`src/rtl/wrap_field_counter_pkg.sv`:
```
// Shared definitions for the wrap_field_counter slice.
//   btn_state_e   : button auto-repeat FSM states
//   DefRptDelay   : default rpt_tick strobes of hold before auto-repeat starts
//   DefRptRate    : default rpt_tick strobes between auto-repeat steps
//   cnt_width()   : bits needed for a counter running 0 .. max_count-1
package wrap_field_counter_pkg;

    typedef enum logic [1:0] {
        StIdle,
        StPress,
        StRepeat
    } btn_state_e;

    localparam int unsigned DefRptDelay = 8;
    localparam int unsigned DefRptRate  = 2;

    function automatic int unsigned cnt_width(input int unsigned max_count);
        return (max_count > 1) ? int'($clog2(max_count)) : 1;
    endfunction

endpackage

```
`src/rtl/wrap_field_counter_if.sv`:
```
// Control/status bundle of wrap_field_counter.
//   master : the controller (drives strobes/buttons/load, observes the field)
//   slave  : the counter itself
// Signals:
//   tick, count_dn        carry/borrow-in strobe and its direction (1 = down)
//   manual_set, up, down  manual adjust mode and button levels
//   rpt_tick              slow auto-repeat timing strobe
//   load, load_val        load strobe and value
//   value                 current field value
//   carry_out, borrow_out wrap pulses (tick steps only)
//   load_err              rejected-load pulse
//   at_limit              value sits at the terminal value for count_dn
interface wrap_field_counter_if #(
    parameter int unsigned WIDTH = 6
);
    logic             tick;
    logic             count_dn;
    logic             manual_set;
    logic             up;
    logic             down;
    logic             rpt_tick;
    logic             load;
    logic [WIDTH-1:0] load_val;
    logic [WIDTH-1:0] value;
    logic             carry_out;
    logic             borrow_out;
    logic             load_err;
    logic             at_limit;

    modport master (
        output tick, count_dn, manual_set, up, down, rpt_tick, load, load_val,
        input  value, carry_out, borrow_out, load_err, at_limit
    );

    modport slave (
        input  tick, count_dn, manual_set, up, down, rpt_tick, load, load_val,
        output value, carry_out, borrow_out, load_err, at_limit
    );
endinterface

```
`src/rtl/btn_repeat_fsm.sv`:
```
// Button front end for manual field adjustment: turns up/down levels into one-cycle
// step_up_o/step_dn_o pulses.
// Ports:
//   clk, rst_n            clock, asynchronous active-low reset
//   up_i, down_i          button levels (already synchronised)
//   manual_set_i, load_i  steps only allowed with manual_set high and no load
//   rpt_tick_i            auto-repeat timing strobe
//   step_up_o, step_dn_o  one-cycle step requests
// Build option WFC_AUTOREPEAT_EN: when defined, a held button auto-repeats after
// RPT_DELAY rpt_ticks, then every RPT_RATE rpt_ticks. Otherwise only press edges step.
module btn_repeat_fsm
    import wrap_field_counter_pkg::*;
#(
    parameter int unsigned RPT_DELAY = DefRptDelay,
    parameter int unsigned RPT_RATE  = DefRptRate
) (
    input  logic clk,
    input  logic rst_n,
    input  logic up_i,
    input  logic down_i,
    input  logic manual_set_i,
    input  logic load_i,
    input  logic rpt_tick_i,
    output logic step_up_o,
    output logic step_dn_o
);
    logic act_up, act_dn, rise_up, rise_dn, enable;
    logic prev_up_q, prev_up_d, prev_dn_q, prev_dn_d;
    // Cleared by reset so a button held across reset release never looks like a press.
    logic armed_q, armed_d;

    assign act_up  = up_i & ~down_i;
    assign act_dn  = down_i & ~up_i;
    assign rise_up = armed_q & act_up & ~prev_up_q;
    assign rise_dn = armed_q & act_dn & ~prev_dn_q;
    assign enable  = manual_set_i & ~load_i;

    always_comb begin
        prev_up_d = act_up;
        prev_dn_d = act_dn;
        armed_d   = 1'b1;
    end

    always_ff @(posedge clk or negedge rst_n) begin
        if (!rst_n) begin
            prev_up_q <= 1'b0;
            prev_dn_q <= 1'b0;
            armed_q   <= 1'b0;
        end else begin
            prev_up_q <= prev_up_d;
            prev_dn_q <= prev_dn_d;
            armed_q   <= armed_d;
        end
    end

`ifdef WFC_AUTOREPEAT_EN
    localparam int unsigned CntMax = (RPT_DELAY > RPT_RATE) ? RPT_DELAY : RPT_RATE;
    localparam int unsigned CntW   = cnt_width(CntMax);
    localparam logic [CntW-1:0] DelayLast = CntW'(RPT_DELAY - 1);
    localparam logic [CntW-1:0] RateLast  = CntW'(RPT_RATE - 1);

    btn_state_e      state_q, state_d;
    logic            dir_dn_q, dir_dn_d;
    logic [CntW-1:0] cnt_q, cnt_d;
    logic            held;

    always_comb begin
        state_d   = state_q;
        dir_dn_d  = dir_dn_q;
        cnt_d     = cnt_q;
        step_up_o = 1'b0;
        step_dn_o = 1'b0;
        // The button that started the press must still be the only one down.
        held      = dir_dn_q ? act_dn : act_up;
        unique case (state_q)
            StIdle: begin
                if (enable && (rise_up || rise_dn)) begin
                    state_d   = StPress;
                    dir_dn_d  = rise_dn;
                    cnt_d     = '0;
                    step_up_o = rise_up;
                    step_dn_o = rise_dn;
                end
            end
            StPress, StRepeat: begin
                if (!enable || !held) begin
                    state_d = StIdle;
                    cnt_d   = '0;
                end else if (rpt_tick_i) begin
                    if (cnt_q == ((state_q == StPress) ? DelayLast : RateLast)) begin
                        state_d   = StRepeat;
                        cnt_d     = '0;
                        step_up_o = ~dir_dn_q;
                        step_dn_o = dir_dn_q;
                    end else begin
                        cnt_d = cnt_q + 1'b1;
                    end
                end
            end
            default: begin
                state_d = StIdle;
                cnt_d   = '0;
            end
        endcase
    end

    always_ff @(posedge clk or negedge rst_n) begin
        if (!rst_n) begin
            state_q  <= StIdle;
            dir_dn_q <= 1'b0;
            cnt_q    <= '0;
        end else begin
            state_q  <= state_d;
            dir_dn_q <= dir_dn_d;
            cnt_q    <= cnt_d;
        end
    end
`else
    logic unused_rpt_tick;
    assign unused_rpt_tick = rpt_tick_i;

    always_comb begin
        step_up_o = enable & rise_up;
        step_dn_o = enable & rise_dn;
    end
`endif

endmodule

```
`src/rtl/wrap_field_counter.sv`:
```
// Wrapping field counter (e.g. hours of a clock) adjustable by carry/borrow ticks,
// manual up/down buttons and a range-checked load. Priority: load > manual_set > tick.
// Ports:
//   clk, rst_n  clock, asynchronous active-low reset
//   bus         wrap_field_counter_if.slave (strobes, buttons, load, value, pulses)
// Build option WFC_AUTOREPEAT_EN enables button auto-repeat in btn_repeat_fsm.
module wrap_field_counter
    import wrap_field_counter_pkg::*;
#(
    parameter int unsigned WIDTH     = 6,
    parameter int unsigned MIN_VAL   = 0,
    parameter int unsigned MAX_VAL   = 23,
    parameter int unsigned RPT_DELAY = DefRptDelay,
    parameter int unsigned RPT_RATE  = DefRptRate
) (
    input logic                 clk,
    input logic                 rst_n,
    wrap_field_counter_if.slave bus
);
    if (!(MIN_VAL < MAX_VAL) || ((longint'(MAX_VAL) >> WIDTH) != 0)) begin : g_bad_range
        $error("wrap_field_counter: need MIN_VAL < MAX_VAL < 2**WIDTH");
    end
    if (RPT_RATE < 1 || RPT_DELAY < 1) begin : g_bad_rpt
        $error("wrap_field_counter: RPT_RATE and RPT_DELAY must be >= 1");
    end

    localparam logic [WIDTH-1:0] MinV = WIDTH'(MIN_VAL);
    localparam logic [WIDTH-1:0] MaxV = WIDTH'(MAX_VAL);
    localparam bit MaxIsFull = (longint'(MAX_VAL) == ((longint'(1) << WIDTH) - 1));

    logic             step_up, step_dn;
    logic             below_min, above_max;
    logic [WIDTH-1:0] inc_wrap, dec_wrap;
    logic [WIDTH-1:0] value_q, value_d;
    logic             carry_q, carry_d, borrow_q, borrow_d, load_err_q, load_err_d;

    btn_repeat_fsm #(
        .RPT_DELAY (RPT_DELAY),
        .RPT_RATE  (RPT_RATE)
    ) u_btn (
        .clk          (clk),
        .rst_n        (rst_n),
        .up_i         (bus.up),
        .down_i       (bus.down),
        .manual_set_i (bus.manual_set),
        .load_i       (bus.load),
        .rpt_tick_i   (bus.rpt_tick),
        .step_up_o    (step_up),
        .step_dn_o    (step_dn)
    );

    // Bounds that cannot be violated at this width are tied off to keep compares meaningful.
    if (MIN_VAL == 0) begin : g_no_min
        assign below_min = 1'b0;
    end else begin : g_min
        assign below_min = bus.load_val < MinV;
    end
    if (MaxIsFull) begin : g_no_max
        assign above_max = 1'b0;
    end else begin : g_max
        assign above_max = bus.load_val > MaxV;
    end

    // Compare before stepping so the result never relies on WIDTH-bit overflow.
    assign inc_wrap = (value_q == MaxV) ? MinV : value_q + 1'b1;
    assign dec_wrap = (value_q == MinV) ? MaxV : value_q - 1'b1;

    always_comb begin
        value_d    = value_q;
        carry_d    = 1'b0;
        borrow_d   = 1'b0;
        load_err_d = 1'b0;
        if (bus.load) begin
            if (below_min || above_max) begin
                load_err_d = 1'b1;
            end else begin
                value_d = bus.load_val;
            end
        end else if (bus.manual_set) begin
            // Ticks are dropped while adjusting; manual wraps raise no carry/borrow.
            if (step_up) begin
                value_d = inc_wrap;
            end else if (step_dn) begin
                value_d = dec_wrap;
            end
        end else if (bus.tick) begin
            if (bus.count_dn) begin
                value_d  = dec_wrap;
                borrow_d = (value_q == MinV);
            end else begin
                value_d = inc_wrap;
                carry_d = (value_q == MaxV);
            end
        end
    end

    always_ff @(posedge clk or negedge rst_n) begin
        if (!rst_n) begin
            value_q    <= MinV;
            carry_q    <= 1'b0;
            borrow_q   <= 1'b0;
            load_err_q <= 1'b0;
        end else begin
            value_q    <= value_d;
            carry_q    <= carry_d;
            borrow_q   <= borrow_d;
            load_err_q <= load_err_d;
        end
    end

    assign bus.value      = value_q;
    assign bus.carry_out  = carry_q;
    assign bus.borrow_out = borrow_q;
    assign bus.load_err   = load_err_q;
    assign bus.at_limit   = ((value_q == MaxV) && !bus.count_dn) ||
                            ((value_q == MinV) && bus.count_dn);

endmodule

```
`src/flat_wrapper.sv`:
```
// flat-port wrapper written by rule: the top's interface ports become plain ports
module wrap_field_counter_flat import wrap_field_counter_pkg::*;
#(
    parameter int unsigned WIDTH     = 6,
    parameter int unsigned MIN_VAL   = 0,
    parameter int unsigned MAX_VAL   = 23,
    parameter int unsigned RPT_DELAY = DefRptDelay,
    parameter int unsigned RPT_RATE  = DefRptRate
)
  (clk, rst_n, bus_tick, bus_count_dn, bus_manual_set, bus_up, bus_down, bus_rpt_tick, bus_load, bus_load_val, bus_value, bus_carry_out, bus_borrow_out, bus_load_err, bus_at_limit);
  wrap_field_counter_if #(.WIDTH(WIDTH)) bus_i ();
  input logic clk;
  input logic rst_n;
  input wire logic [$bits(bus_i.tick)-1:0] bus_tick;
  input wire logic [$bits(bus_i.count_dn)-1:0] bus_count_dn;
  input wire logic [$bits(bus_i.manual_set)-1:0] bus_manual_set;
  input wire logic [$bits(bus_i.up)-1:0] bus_up;
  input wire logic [$bits(bus_i.down)-1:0] bus_down;
  input wire logic [$bits(bus_i.rpt_tick)-1:0] bus_rpt_tick;
  input wire logic [$bits(bus_i.load)-1:0] bus_load;
  input wire logic [$bits(bus_i.load_val)-1:0] bus_load_val;
  output wire logic [$bits(bus_i.value)-1:0] bus_value;
  output wire logic [$bits(bus_i.carry_out)-1:0] bus_carry_out;
  output wire logic [$bits(bus_i.borrow_out)-1:0] bus_borrow_out;
  output wire logic [$bits(bus_i.load_err)-1:0] bus_load_err;
  output wire logic [$bits(bus_i.at_limit)-1:0] bus_at_limit;
  assign bus_i.tick = bus_tick;
  assign bus_i.count_dn = bus_count_dn;
  assign bus_i.manual_set = bus_manual_set;
  assign bus_i.up = bus_up;
  assign bus_i.down = bus_down;
  assign bus_i.rpt_tick = bus_rpt_tick;
  assign bus_i.load = bus_load;
  assign bus_i.load_val = bus_load_val;
  assign bus_value = bus_i.value;
  assign bus_carry_out = bus_i.carry_out;
  assign bus_borrow_out = bus_i.borrow_out;
  assign bus_load_err = bus_i.load_err;
  assign bus_at_limit = bus_i.at_limit;
  wrap_field_counter #(.WIDTH(WIDTH), .MIN_VAL(MIN_VAL), .MAX_VAL(MAX_VAL), .RPT_DELAY(RPT_DELAY), .RPT_RATE(RPT_RATE)) u_core (.clk(clk), .rst_n(rst_n), .bus(bus_i));
endmodule
```
`config.mk`:
```
export PLATFORM = ihp-sg13g2
export DESIGN_NAME = wrap_field_counter_flat
export DESIGN_NICKNAME = d
export VERILOG_FILES = /design/src/rtl/wrap_field_counter_pkg.sv /design/src/rtl/wrap_field_counter_if.sv /design/src/rtl/btn_repeat_fsm.sv /design/src/rtl/wrap_field_counter.sv /design/src/flat_wrapper.sv
export SDC_FILE = /design/constraint.sdc
export NUM_CORES = 1
export LEC_CHECK = 0
export ABC_AREA = 1
export BUFFER_PORTS_ARGS = -buffer_cell sg13g2_buf_2
export CAP_MARGIN = 20
export CORE_AREA = 22 22 85 88
export DETAILED_ROUTE_END_ITERATION = 8
export DIE_AREA = 0 0 107 110
export MAX_ROUTING_LAYER = Metal4
export PLACE_DENSITY = 0.62
export SETUP_SLACK_MARGIN = 0.15
export SLEW_MARGIN = 10
export SYNTH_ARGS = -nofsm -noshare
export SYNTH_HDL_FRONTEND = slang
export SYNTH_HIERARCHICAL = 1
export SYNTH_SLANG_ARGS = --single-unit
```
`constraint.sdc`:
```
create_clock -name clk -period 2.66 [get_ports clk]
set_input_delay 0.133 -clock clk [delete_from_list [all_inputs] [get_ports clk]]
set_output_delay 0.133 -clock clk [all_outputs]
set_load 0.05 [all_outputs]
```
Yosys cells after proc, flatten, opt, wreduce, memory -nomap -nowiden
Cells that the tools add are included.

Register bits after elaboration: 12. Bits of input ports: 15. Output and inout port bits: 10. Logic and storage cells: 53.

Add/sub/neg operators: 2. Order comparisons: 1. Equality and inequality tests: 3. Multiplexer cells: 19. Bitwise operators: 14. Reductions and logical operators: 7.

Operators by type and width (number): 6-bit 2-to-1 mux (9); 1-bit 2-to-1 mux (10); 1-bit bitwise AND (9); 6-bit by 1-bit adder with 6-bit output (second input constant) (1); 6-bit by 5-bit equality test with 1-bit output (second input constant) (1); 6-bit by 5-bit greater-than comparator with 1-bit output (second input constant) (1); 6-bit logical NOT (1); 6-bit by 1-bit subtractor with 6-bit output (second input constant) (1); 1-bit inverter (5); 4-bit by 1-bit != test with 1-bit output (second input constant) (1); 3-bit AND reduction (1); 3-bit nonzero test (1); 1-bit logical AND (2); 2-bit != test (second input constant) (1); 1-bit logical NOT (1); 1-bit logical OR (1).

Depth between registers and ports, before layout
Gate-level depths: netlist of run 1.

Depth in word-level cells: 9. Depth in mapped cells: 11. Gate-level depth less buffers: 11.

Hierarchy
The synthesis of run 1 kept the hierarchy.

By module, submodules not included: wrap_field_counter (instances 1, cells each 95, area an instance 1221.1 sq um, sequential area each 440.9 sq um); btn_repeat_fsm (instances 1, cells each 16, area an instance 239.5 sq um, sequential area each 147.0 sq um).

Worst setup path before layout of run 1
Ideal clock, no wire load.

Kind: reg2out. Start: register u_core.value_q[0], in the netlist u_core/bus.value[0]. End: output port bus_at_limit. Arrival: 945 ps. Required time: 2527 ps. Slack: 1582 ps. Cell stages (with the launch flop): 6. Buffers on the path: 0. Cells stage by stage: dfrbpq_1 nor2_2 nand3_1 nor2_2 nand3_1 nand2_1.

Cells in the longest elaborated chain, start to end: 3. Elaborated cells between the ends (all ways): 5. Classes of those cells: 1 x eq/ne; 4 x reduce/logical.

Ends and longest elaborated chain: start, declared (RTL line wrap_field_counter.sv:34) `logic [WIDTH-1:0] value_q, value_d;`; start signal, assigned (RTL line wrap_field_counter.sv:99) `value_q <= MinV;`; start signal, assigned (RTL line wrap_field_counter.sv:104) `value_q <= value_d;`; 6-bit by 5-bit equality test with 1-bit output / 6-bit logical NOT (equally long branches) (RTL line wrap_field_counter.sv:115, wrap_field_counter.sv:116); 1-bit logical AND, on equally long branches (RTL line wrap_field_counter.sv:115, wrap_field_counter.sv:116); 1-bit logical OR * (RTL line wrap_field_counter.sv:115) `assign bus.at_limit = ((value_q == MaxV) && !bus.count_dn) ||`; end, declared (RTL line flat_wrapper.sv:26) `output wire logic [$bits(bus_i.at_limit)-1:0] bus_at_limit;`.

Every way passes the cells marked *; elsewhere a longest branch is shown, timed or not.

Final worst setup path of run 1
Ends and elaborated chain as after synthesis.

==> results of run 1 <==
## worst register-to-register path, stage delays in order (launching register included)
cell,delay (ps)
dfrbpq_1,180
nand3_1,100
nor2_1,110
nor2_1,70
nand3b_1,50
nand2_1,60
nor2_2,200
nand2_1,100
a21oi_1,90
nor2_1,50
## registers in the layout (all words and copies together) (netlist names)
name	cells
u_core/bus.value	6
u_core/bus.borrow_out	1
u_core/bus.carry_out	1
u_core/bus.load_err	1
u_core/u_btn/armed_q	1
u_core/u_btn/prev_dn_q	1
u_core/u_btn/prev_up_q	1
## per-stage QoR
stage	std cells	cell area, um2
floorplan	111	1460
global placement	135	1640
detailed placement	135	1640
CTS	138	1670
global route	138	1670
finish	138	1670
## layer usage
layer,up-vias,GRT usage (%)
Metal1,419,-
Metal2,310,9.48
Metal5,-,-
Metal4,0,0
Metal3,14,4.75
## synth_stat cells
cell type	n
nand2_1	30
tiehi	1
nor2b_1	2
mux2_1	1
nand3_1	13
inv_2	1
nor2_2	3
inv_1	10
nand2_2	2
inv_4	2
a21oi_2	1
xnor2_1	2
o21ai_1	5
nand3b_1	1
dfrbpq_1	12
nor2b_2	1
nand2b_1	3
xor2_1	1
a21oi_1	5
nor2_1	12
buf_16	1
nor4_1	2
## power groups by stage
stage,clock network [mW],registers [mW],logic (mW)
final,0.0576,0.285,0.145
after global routing,0.0683,0.287,0.158
after CTS,0.0613,0.285,0.146
after detailed placement,0,0.290,0.146
after global placement,0,0.289,0.143
after floorplan,0,0.319,0.0763
## path summary, 6_finish.rpt
check / start / cells past startpoint / end / slack (ps)
min reg2reg: u_core/bus.value[2] / 2 / u_core/bus.value[2] / 350
max: u_core/bus.value[0] / 6 / bus_at_limit / 1430
min: bus_down / 2 / u_core/u_btn/prev_up_q / 100
max reg2reg: u_core/u_btn/armed_q / 9 / u_core/bus.value[5] / 1550
min in group asynchronous: rst_n / 1 / u_core/bus.value[3] / 170
max in group asynchronous: rst_n / 2 / u_core/u_btn/prev_up_q / 2200
## final cells by class
class                           instances  share of cell area, %
Tie cell                                1                  0.436
Timing Repair Buffer                   25                   13.4
Inverter                               13                   5.01
Sequential cell                        12                   35.3
Multi-Input combinational cell         84                   44.2
Clock buffer                            3                   1.63
## cells by family (layout without fill, tap and decap cells)
group / count (synthesis) / in the layout / synth area share (%)
AO/OA/AOI/OAI: 11 / 11 / 7.20
XOR/XNOR: 3 / 3 / 2.98
AND/OR/NAND/NOR: 69 / 69 / 39.0
flip-flops: 12 / 12 / 40.2
other: 1 / 1 / 0.497
multiplexers: 1 / 1 / 1.24
buffers and inverters: 14 / 41 / 8.82
==> results_tabular.tex, run 1 <==
\begin{tabular}{lr}
\hline
Metric & Value \\
\hline
\multicolumn{2}{l}{\textbf{Outcome}} \\
Run status & finished, final reports clean \\
\multicolumn{2}{l}{\textbf{Yosys}} \\
Net Count, Synth & between 100 and 150 \\
Count of mapped cells out of synthesis & approximately 110 \\
Largest cells by area after synthesis & dfrbpq\_1 (40\%), nand2\_1 (15\%), nand3\_1 (8.1\%), nor2\_1 (6.0\%), inv\_1 (3.7\%) \\
Cell accounting for the most synthesized area & dfrbpq\_1 \\
Post-synthesis sequential area ratio & roughly two fifths \\
Syn Std Cell Area & about 1500 um2 \\
Synthesized area divided by synthesized cell count & $\sim$13 um2 \\
Synthesis Warnings & 5 \\
Synthesis-stage register bit count & 12 \\
Portion of synthesized cell area occupied by the leading cell type & slightly above 40\% \\
Library cells used by synthesis & 22 \\
\multicolumn{2}{l}{\textbf{Place}} \\
Gpl congestion & 0.609 \\
Placement Setup Slack & 1470 ps \\
PortBufs & 23 \\
Final HPWL DP & between 2000 and 2500 um \\
\multicolumn{2}{l}{\textbf{Critical path}} \\
Crit path max-delay cell type & dfrbpq\_1 \\
CP Class & flip-flop to output pin \\
Maximum fanout encountered on the critical timing path & 6 \\
Crit start category & flip-flop \\
Worst path arrival time & roughly 1100 ps \\
Worst-path cell chain & nor2\_2, nand3\_1, nor2\_2, nand3\_1, nand2\_1, buf\_2 \\
Worst EP required & approximately 2500 ps \\
Delay of the slowest cell on the worst path & 240 ps \\
Dominant delay contributor by cell family on the critical path & simple AND/OR/NAND/NOR gates \\
WP buf/inv & 1 \\
Crit end category & output pin \\
\multicolumn{2}{l}{\textbf{Floorplanning}} \\
DIE HEIGHT & 110 um \\
DIE AREA & between 10000 and 15000 um2 \\
Initial core utilization & 36.1\% \\
Core area & 4040 um2 \\
Standard-cell row count & 17 \\
Ports placed on the boundary & 25 \\
Width of the die & 107 um \\
Tap cells & 0 \\
\multicolumn{2}{l}{\textbf{Cells and area}} \\
Leading cell types in the layout, fill and taps excluded & nand2\_1 (30), buf\_2 (26), nand3\_1 (13) \\
Post-layout util & roughly two fifths \\
Final nets & $\sim$160 \\
Commonest non-fill, non-tap cell in the layout & nand2\_1 \\
Area of all sequential standard cells & about 590 um2 \\
Antenna diode count & 0 \\
Filler cell count in the final layout & 265 \\
Area occupied by multi-input gates & about 740 um2 \\
Ratio of cells with drive above 1 in the final layout & about a quarter \\
Synthesis-to-layout area growth & 14.0\% \\
\multicolumn{2}{l}{\textbf{Pwr}} \\
Fraction of power consumed by sequential logic & about three fifths \\
Clock network fraction of design power & around an eighth \\
Switching power & about 0.14 mW \\
Power share of the combinational group & 29.8\% \\
Power density over cell area & between 200 and 300 nW/um2 \\
LEAKAGE & 154 nW \\
Cell internal pwr & 0.344 mW \\
Proportion of total power due to net switching & between 20\% and 30\% \\
Overall Power & 0.488 mW \\
Largest voltage drop on the vdd net & between 3 and 4 mV \\
\multicolumn{2}{l}{\textbf{Route}} \\
Count of vias placed by the detailed router & $\sim$740 \\
DRT Pass-1 Iters & 6 \\
Routed length on Metal3 & between 1000 and 1500 um \\
Average wire length per cell after detail routing & about 20 um \\
First-iteration detailed-routing DRC count & just under 50 \\
Residual DRC & 0 \\
Final WL & 2790 um \\
Metal4 WL post-DR & around 75 um \\
Metal2 layer wirelength in the final routing & around 1600 um \\
Uppermost layer routed & Metal4 \\
Antenna Violating Nets Remaining & 0 \\
Via/cell ratio & approximately 5.4 \\
\multicolumn{2}{l}{\textbf{Clocking}} \\
H-tree depth & 1 \\
Clock input transition at the sequential cells of the worst setup and hold paths & $\sim$70 ps \\
Clock latency of the later-clocked register in the worst-skew pair & between 150 and 200 ps \\
Clk sink count & 12 \\
Clock buffer depth & 2 \\
\# resized after CTS & 0 \\
Number of buffers inserted to repair setup after CTS & 0 \\
CTS tree & built \\
CTS root buffer & buf\_2 \\
Hold bufs inserted after CTS & 0 \\
Number of buffers inserted during clock tree synthesis & 3 \\
\multicolumn{2}{l}{\textbf{Timing}} \\
Final period demand of the worst path & between 1000 and 1500 ps \\
Layout Skew & roughly 3.4 ps \\
Post-layout worst setup margin & about 1400 ps \\
Highest attainable clock frequency & roughly 810 MHz \\
Setup repair after global routing missed its margin & no \\
Final worst hold slack & between 90 and 100 ps \\
Crit share post-route & between 40\% and 50\% \\
Final setup TNS & 0 ps \\
Final setup violating endpoints & 0 \\
Max-slew headroom & 90.6\% \\
Final hold violation count & 0 \\
Number of max-fanout violations in the final report & 0 \\
Final Max Slew Viols & 0 \\
Slew @ Worst Pin & 235 ps \\
\multicolumn{2}{l}{\textbf{Global route}} \\
Pin count of the biggest net entering global routing & 9 \\
Via count of the first global-routing pass & 736 \\
Sum of overflow across all layers after global routing & 0 \\
First-pass GRT wire length & around 4400 um \\
Antenna violations before repair & 0 \\
Total GRT Usage & under 10\% \\
\multicolumn{2}{l}{\textbf{Job}} \\
Total of max-cap violations & 0 \\
\multicolumn{2}{l}{\textbf{Worst hold path}} \\
Tightest Hold Check Type & primary input to flip-flop \\
\hline
\end{tabular}
(Power assumes the default switching activity.)
==> run 2, diff against run 1 <==
- ABC_AREA: 1 -> 0
- PLACE_DENSITY: 0.62 -> 0.63
- clock period: 2.66 -> 1 ns (I/O delays scaled with it)
==> run 2 against run 1 <==
The run now ends with setup timing unresolved. First-iteration DRC count increased by 63%. Largest power group unchanged. Non-clock buffer count increased by 25. Design area increased by 17%. Sequential cell count unchanged.
==> results_tabular.tex, run 2 <==
\begin{tabular}{lr}
\hline
Metric & Value \\
\hline
\multicolumn{2}{l}{\textbf{Floorplanning}} \\
Ports placed on the boundary & 25 \\
Width of the die & around 110 um \\
Core area & roughly 4000 um2 \\
Standard-cell row count & 17 \\
Tap cells & 0 \\
Initial core utilization & between 30 and 40\% \\
DIE AREA & roughly 12000 um2 \\
DIE HEIGHT & about 110 um \\
\multicolumn{2}{l}{\textbf{Timing}} \\
Final worst hold slack & between 30 and 40 ps \\
Highest attainable clock frequency & 792 MHz \\
Layout Skew & between 2 and 2.5 ps \\
Max-slew headroom & between 90\% and 100\% \\
Final period demand of the worst path & between 1000 and 1500 ps \\
Setup repair after global routing missed its margin & yes \\
Final Max Slew Viols & 0 \\
Number of max-fanout violations in the final report & 0 \\
Final hold violation count & 0 \\
Post-layout worst setup margin & -263 ps \\
Final setup violating endpoints & 7 \\
Slew @ Worst Pin & between 150 and 200 ps \\
Crit share post-route & 126\% \\
\multicolumn{2}{l}{\textbf{Route}} \\
Antenna Violating Nets Remaining & 0 \\
Final WL & 3360 um \\
Count of vias placed by the detailed router & about 900 \\
Average wire length per cell after detail routing & roughly 22 um \\
DRT Pass-1 Iters & 4 \\
Via/cell ratio & just under 6 \\
First-iteration detailed-routing DRC count & 80 \\
Residual DRC & 0 \\
\multicolumn{2}{l}{\textbf{Critical path}} \\
Crit path max-delay cell type & dfrbpq\_1 \\
Worst setup slack for register-to-register paths & -260 ps \\
Worst path arrival time & $\sim$1300 ps \\
Maximum fanout encountered on the critical timing path & 7 \\
Worst EP required & roughly 1100 ps \\
Crit end category & flip-flop \\
Worst-path cell chain & nand3b\_1, nor4\_2, nor2b\_2, buf\_1, nor2\_2, buf\_1, xor2\_1, o21ai\_1, o21ai\_1 \\
Crit start category & flip-flop \\
CP Class & flip-flop to flip-flop \\
Delay of the slowest cell on the worst path & $\sim$190 ps \\
\multicolumn{2}{l}{\textbf{Clocking}} \\
H-tree depth & 1 \\
Clock buffer depth & 2 \\
CTS root buffer & buf\_2 \\
Clock latency of the later-clocked register in the worst-skew pair & between 150 and 200 ps \\
Clock input transition at the sequential cells of the worst setup and hold paths & around 80 ps \\
Clk sink count & 12 \\
Number of buffers inserted during clock tree synthesis & 3 \\
CTS tree & built \\
\multicolumn{2}{l}{\textbf{Worst hold path}} \\
Tightest Hold Check Type & primary input to flip-flop \\
\multicolumn{2}{l}{\textbf{Cells and area}} \\
Filler cell count in the final layout & 253 \\
Ratio of cells with drive above 1 in the final layout & between 30\% and 40\% \\
Leading cell types in the layout, fill and taps excluded & buf\_2 (28), buf\_1 (22), o21ai\_1 (11) \\
Filler-free cell count of the finished design & 150 \\
Antenna diode count & 0 \\
Final nets & about 170 \\
Synthesis-to-layout area growth & 39.6\% \\
Design area & about 2000 um2 \\
Commonest non-fill, non-tap cell in the layout & buf\_2 \\
Flip-flop count of the largest register after layout & 6 \\
Post-layout util & about half \\
\multicolumn{2}{l}{\textbf{Yosys}} \\
Library cells used by synthesis & 27 \\
Cell accounting for the most synthesized area & dfrbpq\_1 \\
Synthesis-stage register bit count & 12 \\
Multiplexer fraction of the synthesized cell area & 2.59\% \\
Xor/xnor cell area share of the yosys netlist & between 2 and 2.5\% \\
Count of mapped cells out of synthesis & between 90 and 100 \\
Syn Std Cell Area & 1400 um2 \\
Post-synthesis share of cell area spent on and, or, nand and nor gates & a little under a third \\
Portion of synthesized cell area occupied by the leading cell type & between 40\% and 50\% \\
Synthesized area divided by synthesized cell count & 14.4 um2 \\
Net Count, Synth & between 100 and 150 \\
Most frequently used flop master after synthesis & dfrbpq\_1 \\
Top post-synthesis cells by count & dfrbpq\_1 (12), o21ai\_1 (11), inv\_1 (10), nor2\_1 (10), nand2\_1 (8) \\
Largest cells by area after synthesis & dfrbpq\_1 (42\%), o21ai\_1 (7.1\%), nor2\_1 (5.2\%), nand2\_1 (4.1\%), inv\_1 (3.9\%) \\
Main combinational cell family by area after synthesis & simple AND/OR/NAND/NOR gates \\
Post-synthesis compound-gate area fraction & 17.6\% \\
Most frequent cell after synthesis & dfrbpq\_1 \\
Post-synthesis sequential area ratio & a little over two fifths \\
Synthesis Warnings & 5 \\
\multicolumn{2}{l}{\textbf{Pwr}} \\
Power density over cell area & about 830 nW/um2 \\
Cell internal pwr & $\sim$1.1 mW \\
Largest voltage drop on the vdd net & $\sim$4.4 mV \\
Power share of the combinational group & 38.7\% \\
LEAKAGE & about 140 nW \\
Proportion of total power due to net switching & approximately 32\% \\
Fraction of power consumed by sequential logic & between 50\% and 60\% \\
Switching power & 0.526 mW \\
Clock network fraction of design power & between 10 and 15\% \\
\multicolumn{2}{l}{\textbf{Place}} \\
PortBufs & 23 \\
Placed instance count & approximately 140 \\
Placement Setup Slack & -199 ps \\
Final HPWL DP & approximately 2500 um \\
Post-place instance area & 1750 um2 \\
Gpl congestion & around 0.6 \\
\multicolumn{2}{l}{\textbf{Global route}} \\
Antenna violations before repair & 0 \\
Sum of overflow across all layers after global routing & 0 \\
First-pass GRT wire length & $\sim$5300 um \\
Via count of the first global-routing pass & 874 \\
Pin count of the biggest net entering global routing & 9 \\
Total GRT Usage & between 5 and 6\% \\
\multicolumn{2}{l}{\textbf{Outcome}} \\
Run status & finished with violations \\
Violations in the final reports & setup timing \\
\multicolumn{2}{l}{\textbf{Job}} \\
Total of max-cap violations & 0 \\
\hline
\end{tabular}
run 2: cell count changes in the layout (fill, tap and decap cells not counted), moves of 4 or more:
cell and delta:
nand2_1 -23, buf_1 +20, nand3_1 -10, o21ai_1 +6
buf_8 +4, nor2_1 -4, nor2b_1 +4
run 2: logic make-up after synthesis:
group | Yosys count
simple gates | 46
compound gates | 23
flops | 12
buf+inv | 11
xor+xnor | 2
mux | 2
other cells | 1
run 2: area by class of cell:
class	instances	area (um2)	area share, %
Inverter	10	54.4	2.78
Multi-Input combinational cell	73	793	40.5
Clock buffer	4	34.5	1.76
Timing Repair Buffer	50	474	24.2
Sequential cell	12	593	30.3
Tie cell	1	7.26	0.371
run 2: worst max-delay path: cells and delay by family (launching register included):
| kind | cells | cell delay (ps) |
|---|---|---|
| buffers and inverters | 2 | 200 |
| DFF | 1 | 190 |
| and+or+nand+nor | 4 | 470 |
| AOI/OAI and AO/OA | 2 | 160 |
| xor gates and xnor gates | 1 | 110 |
run 2: power groups by stage:
stage               registers [mW]  logic (mW)  clock network (mW)
floorplan                    0.966       0.198                   0
global placement             0.821       0.529                   0
detailed placement           0.823       0.529                   0
CTS                          0.812       0.585               0.183
global route                 0.821       0.672               0.206
finish                       0.814       0.627               0.180
run 2: what timing repair did:
| item | 4_1_cts | 5_1_grt |
|---|---|---|
| setup buffers | 8 | 1 |
| pin swaps | 9 | 4 |
| hold buffers | 0 | 0 |
| setup endpoints to repair | 9 | 10 |
| resized for setup | 11 | 6 |
| gates cloned | 0 | 0 |
run 2: worst paths after layout:
path	startpoint	end	cells after the start
worst max register to register	u_core/u_btn/armed_q	u_core/bus.value[3]	9
worst max-delay path	u_core/u_btn/armed_q	u_core/bus.value[3]	9
worst min register to register	u_core/bus.value[5]	u_core/bus.value[5]	2
worst min-delay path	bus_count_dn	u_core/bus.carry_out	2
min in group asynchronous	rst_n	u_core/u_btn/prev_up_q	1
max in group asynchronous	rst_n	u_core/bus.value[3]	2
run 2: routing by layer:
layer / up-vias / GRT usage [%] / wire (um)
Metal4: 0 / 0 / 166
Metal3: 40 / 5.32 / 1220
Metal2: 388 / 11.7 / 1970
Metal1: 453 / - / -
Metal5: - / - / 0
run 2: stage by stage:
stage | power, mW | TNS [ps]
4_1_cts | 1.58 | -1080
2_1_floorplan | 1.16 | -523
5_1_grt | 1.70 | -2240
6_report | 1.62 | -1450
3_5_place_dp | 1.35 | -899
3_3_place_gp | 1.35 | -781
==> run 3, diff against run 2 <==
- PLACE_DENSITY: 0.63 -> 0.68
- SKIP_LAST_GASP: not set -> 1
==> run 3 against run 2 <==
The flow still finishes with violations (setup timing). Highest routed layer unchanged. Critical path depth fell by 1. Final cell count down 2.0%. Via count is 4.5% lower. Maximum frequency increased by 7.3%. Die area is the same.
==> results_tabular.tex, run 3 (synthesis results as in run 2) <==
\begin{tabular}{lr}
\hline
Metric & Value \\
\hline
\multicolumn{2}{l}{\textbf{Outcome}} \\
Run status & finished with violations \\
Violations in the final reports & setup timing \\
\multicolumn{2}{l}{\textbf{Global route}} \\
Via count of the first global-routing pass & between 800 and 900 \\
Total GRT Usage & approximately 6\% \\
First-pass GRT wire length & around 5400 um \\
Antenna violations before repair & 0 \\
Sum of overflow across all layers after global routing & 0 \\
Pin count of the biggest net entering global routing & 9 \\
\multicolumn{2}{l}{\textbf{Place}} \\
Gpl congestion & roughly 0.59 \\
Final HPWL DP & between 2000 and 3000 um \\
PortBufs & 23 \\
\multicolumn{2}{l}{\textbf{Pwr}} \\
Largest voltage drop on the vdd net & around 6.5 mV \\
Overall Power & between 1.5 and 2 mW \\
Power density over cell area & 831 nW/um2 \\
LEAKAGE & 140 nW \\
\multicolumn{2}{l}{\textbf{Clocking}} \\
Clock buffer depth & 2 \\
Hold bufs inserted after CTS & 0 \\
CTS tree & built \\
Number of buffers inserted during clock tree synthesis & 3 \\
CTS root buffer & buf\_2 \\
Clock latency of the later-clocked register in the worst-skew pair & approximately 170 ps \\
Clock input transition at the sequential cells of the worst setup and hold paths & around 70 ps \\
H-tree depth & 1 \\
Clk sink count & 12 \\
\multicolumn{2}{l}{\textbf{Route}} \\
Final WL & $\sim$3300 um \\
Average wire length per cell after detail routing & 22.6 um \\
DRT Pass-1 Iters & 4 \\
Count of vias placed by the detailed router & around 840 \\
First-iteration detailed-routing DRC count & 56 \\
Antenna Violating Nets Remaining & 0 \\
Residual DRC & 0 \\
Via/cell ratio & between 5 and 6 \\
\multicolumn{2}{l}{\textbf{Critical path}} \\
R2R depth & 8 \\
Crit start category & flip-flop \\
Crit end category & flip-flop \\
Worst setup slack for register-to-register paths & -180 ps \\
Worst path arrival time & 1240 ps \\
Worst R2R Start & u\_core/u\_btn/armed\_q \\
Maximum fanout encountered on the critical timing path & 5 \\
CP Class & flip-flop to flip-flop \\
Worst R2R End & u\_core/bus.value[3] \\
Worst EP required & roughly 1100 ps \\
\multicolumn{2}{l}{\textbf{Cells and area}} \\
Filler cell count in the final layout & about 270 \\
Leading cell types in the layout, fill and taps excluded & buf\_2 (28), buf\_1 (20), o21ai\_1 (11) \\
Post-layout util & between 40 and 50\% \\
Synthesis-to-layout area growth & 35.9\% \\
Commonest non-fill, non-tap cell in the layout & buf\_2 \\
Final nets & roughly 160 \\
Ratio of cells with drive above 1 in the final layout & roughly 31\% \\
Flip-flop count of the largest register after layout & 6 \\
Antenna diode count & 0 \\
\multicolumn{2}{l}{\textbf{Floorplanning}} \\
Width of the die & roughly 110 um \\
Tap cells & 0 \\
Initial core utilization & 34.7\% \\
Core area & a little over 4000 um2 \\
DIE HEIGHT & approximately 110 um \\
DIE AREA & 11800 um2 \\
Ports placed on the boundary & 25 \\
Standard-cell row count & 17 \\
\multicolumn{2}{l}{\textbf{Timing}} \\
Crit share post-route & 118\% \\
Post-layout worst setup margin & -176 ps \\
Final hold violation count & 0 \\
Final setup violating endpoints & 7 \\
Setup repair after global routing missed its margin & yes \\
Final period demand of the worst path & approximately 1200 ps \\
Max-slew headroom & 92.8\% \\
Final Max Slew Viols & 0 \\
Slew @ Worst Pin & 181 ps \\
Number of max-fanout violations in the final report & 0 \\
Highest attainable clock frequency & roughly 850 MHz \\
Layout Skew & approximately 2.1 ps \\
\multicolumn{2}{l}{\textbf{Worst hold path}} \\
Hold endpoint & u\_core/bus.carry\_out \\
WHS Path Cells & 2 \\
Tightest Hold Check Type & primary input to flip-flop \\
Start point of the worst hold path & bus\_count\_dn \\
\multicolumn{2}{l}{\textbf{Job}} \\
Total of max-cap violations & 0 \\
\hline
\end{tabular}
-- run 3: changes by cell type in the layout (fill, tap and decap cells not counted) --
cell	delta
a21oi_2	+1
nor4_2	-2
buf_8	-1
a21oi_1	-1
a21o_1	-1
buf_1	-2
nor4_1	+2
a21o_2	+1
-- run 3: stage by stage --
stage | hold WS, ps | cells | TNS (ps) | cell area (um2) | worst slack [ps]
after CTS | 29.3 | 145 | -855 | 1880 | -165
after detailed placement | 216 | 135 | -1090 | 1740 | -203
after floorplan | 103 | 97 | -523 | 1420 | -116
after global routing | 40.8 | 147 | -1580 | 1900 | -262
after global placement | 209 | 135 | -853 | 1740 | -181
final | 45.2 | 147 | -964 | 1900 | -176
-- run 3: power breakdown --
part           switching [mW]  total (mW)  internal [mW]
registers              0.0652       0.821          0.755
clock network           0.103       0.174         0.0713
logic                   0.351       0.586          0.234
total                   0.520        1.58           1.06
-- run 3: worst max path at each step --
| stage | cells past startpoint | start | to |
|---|---|---|---|
| 2_1_floorplan | 7 | u_core/u_btn/armed_q | u_core/bus.value[3] |
| 3_3_place_gp | 7 | u_core/u_btn/armed_q | u_core/bus.value[2] |
| 3_5_place_dp | 7 | u_core/u_btn/armed_q | u_core/bus.value[2] |
| 4_1_cts | 8 | u_core/u_btn/armed_q | u_core/bus.value[3] |
| 5_1_grt | 8 | u_core/u_btn/armed_q | u_core/bus.value[3] |
| 6_report | 8 | u_core/u_btn/armed_q | u_core/bus.value[3] |
-- run 3: area by class of cell --
class | count | area (um2) | share of cell area [%]
multi-input cells | 73 | 778 | 40.9
flip-flops and latches | 12 | 593 | 31.2
repair buffers | 47 | 435 | 22.9
inverters | 10 | 54.4 | 2.86
clock buffers | 4 | 34.5 | 1.81
tie cells | 1 | 7.26 | 0.381
-- run 3: metal layers --
metal | routed length (um) | global-route usage [%] | up-vias
Metal5 | 0 | - | -
Metal4 | 86 | 0.123 | 0
Metal3 | 1430 | 6.18 | 18
Metal2 | 1800 | 11.2 | 377
Metal1 | - | - | 446
-- run 3: critical path, cell delays in order, from the launching register on --
cell,delay [ps]
dfrbpq_1,190
nand3b_1,120
nor4_1,140
inv_1,60
a221oi_1,140
buf_2,120
a21oi_2,60
a221oi_1,180
o21ai_1,60
-- run 3: repair_timing --
item / CTS / global route
gates resized for setup: 8 / 2
endpoints found under the setup margin: 9 / 9
setup buffers: 6 / 2
hold endpoints to repair: 0 / 0
pin swaps: 4 / 2
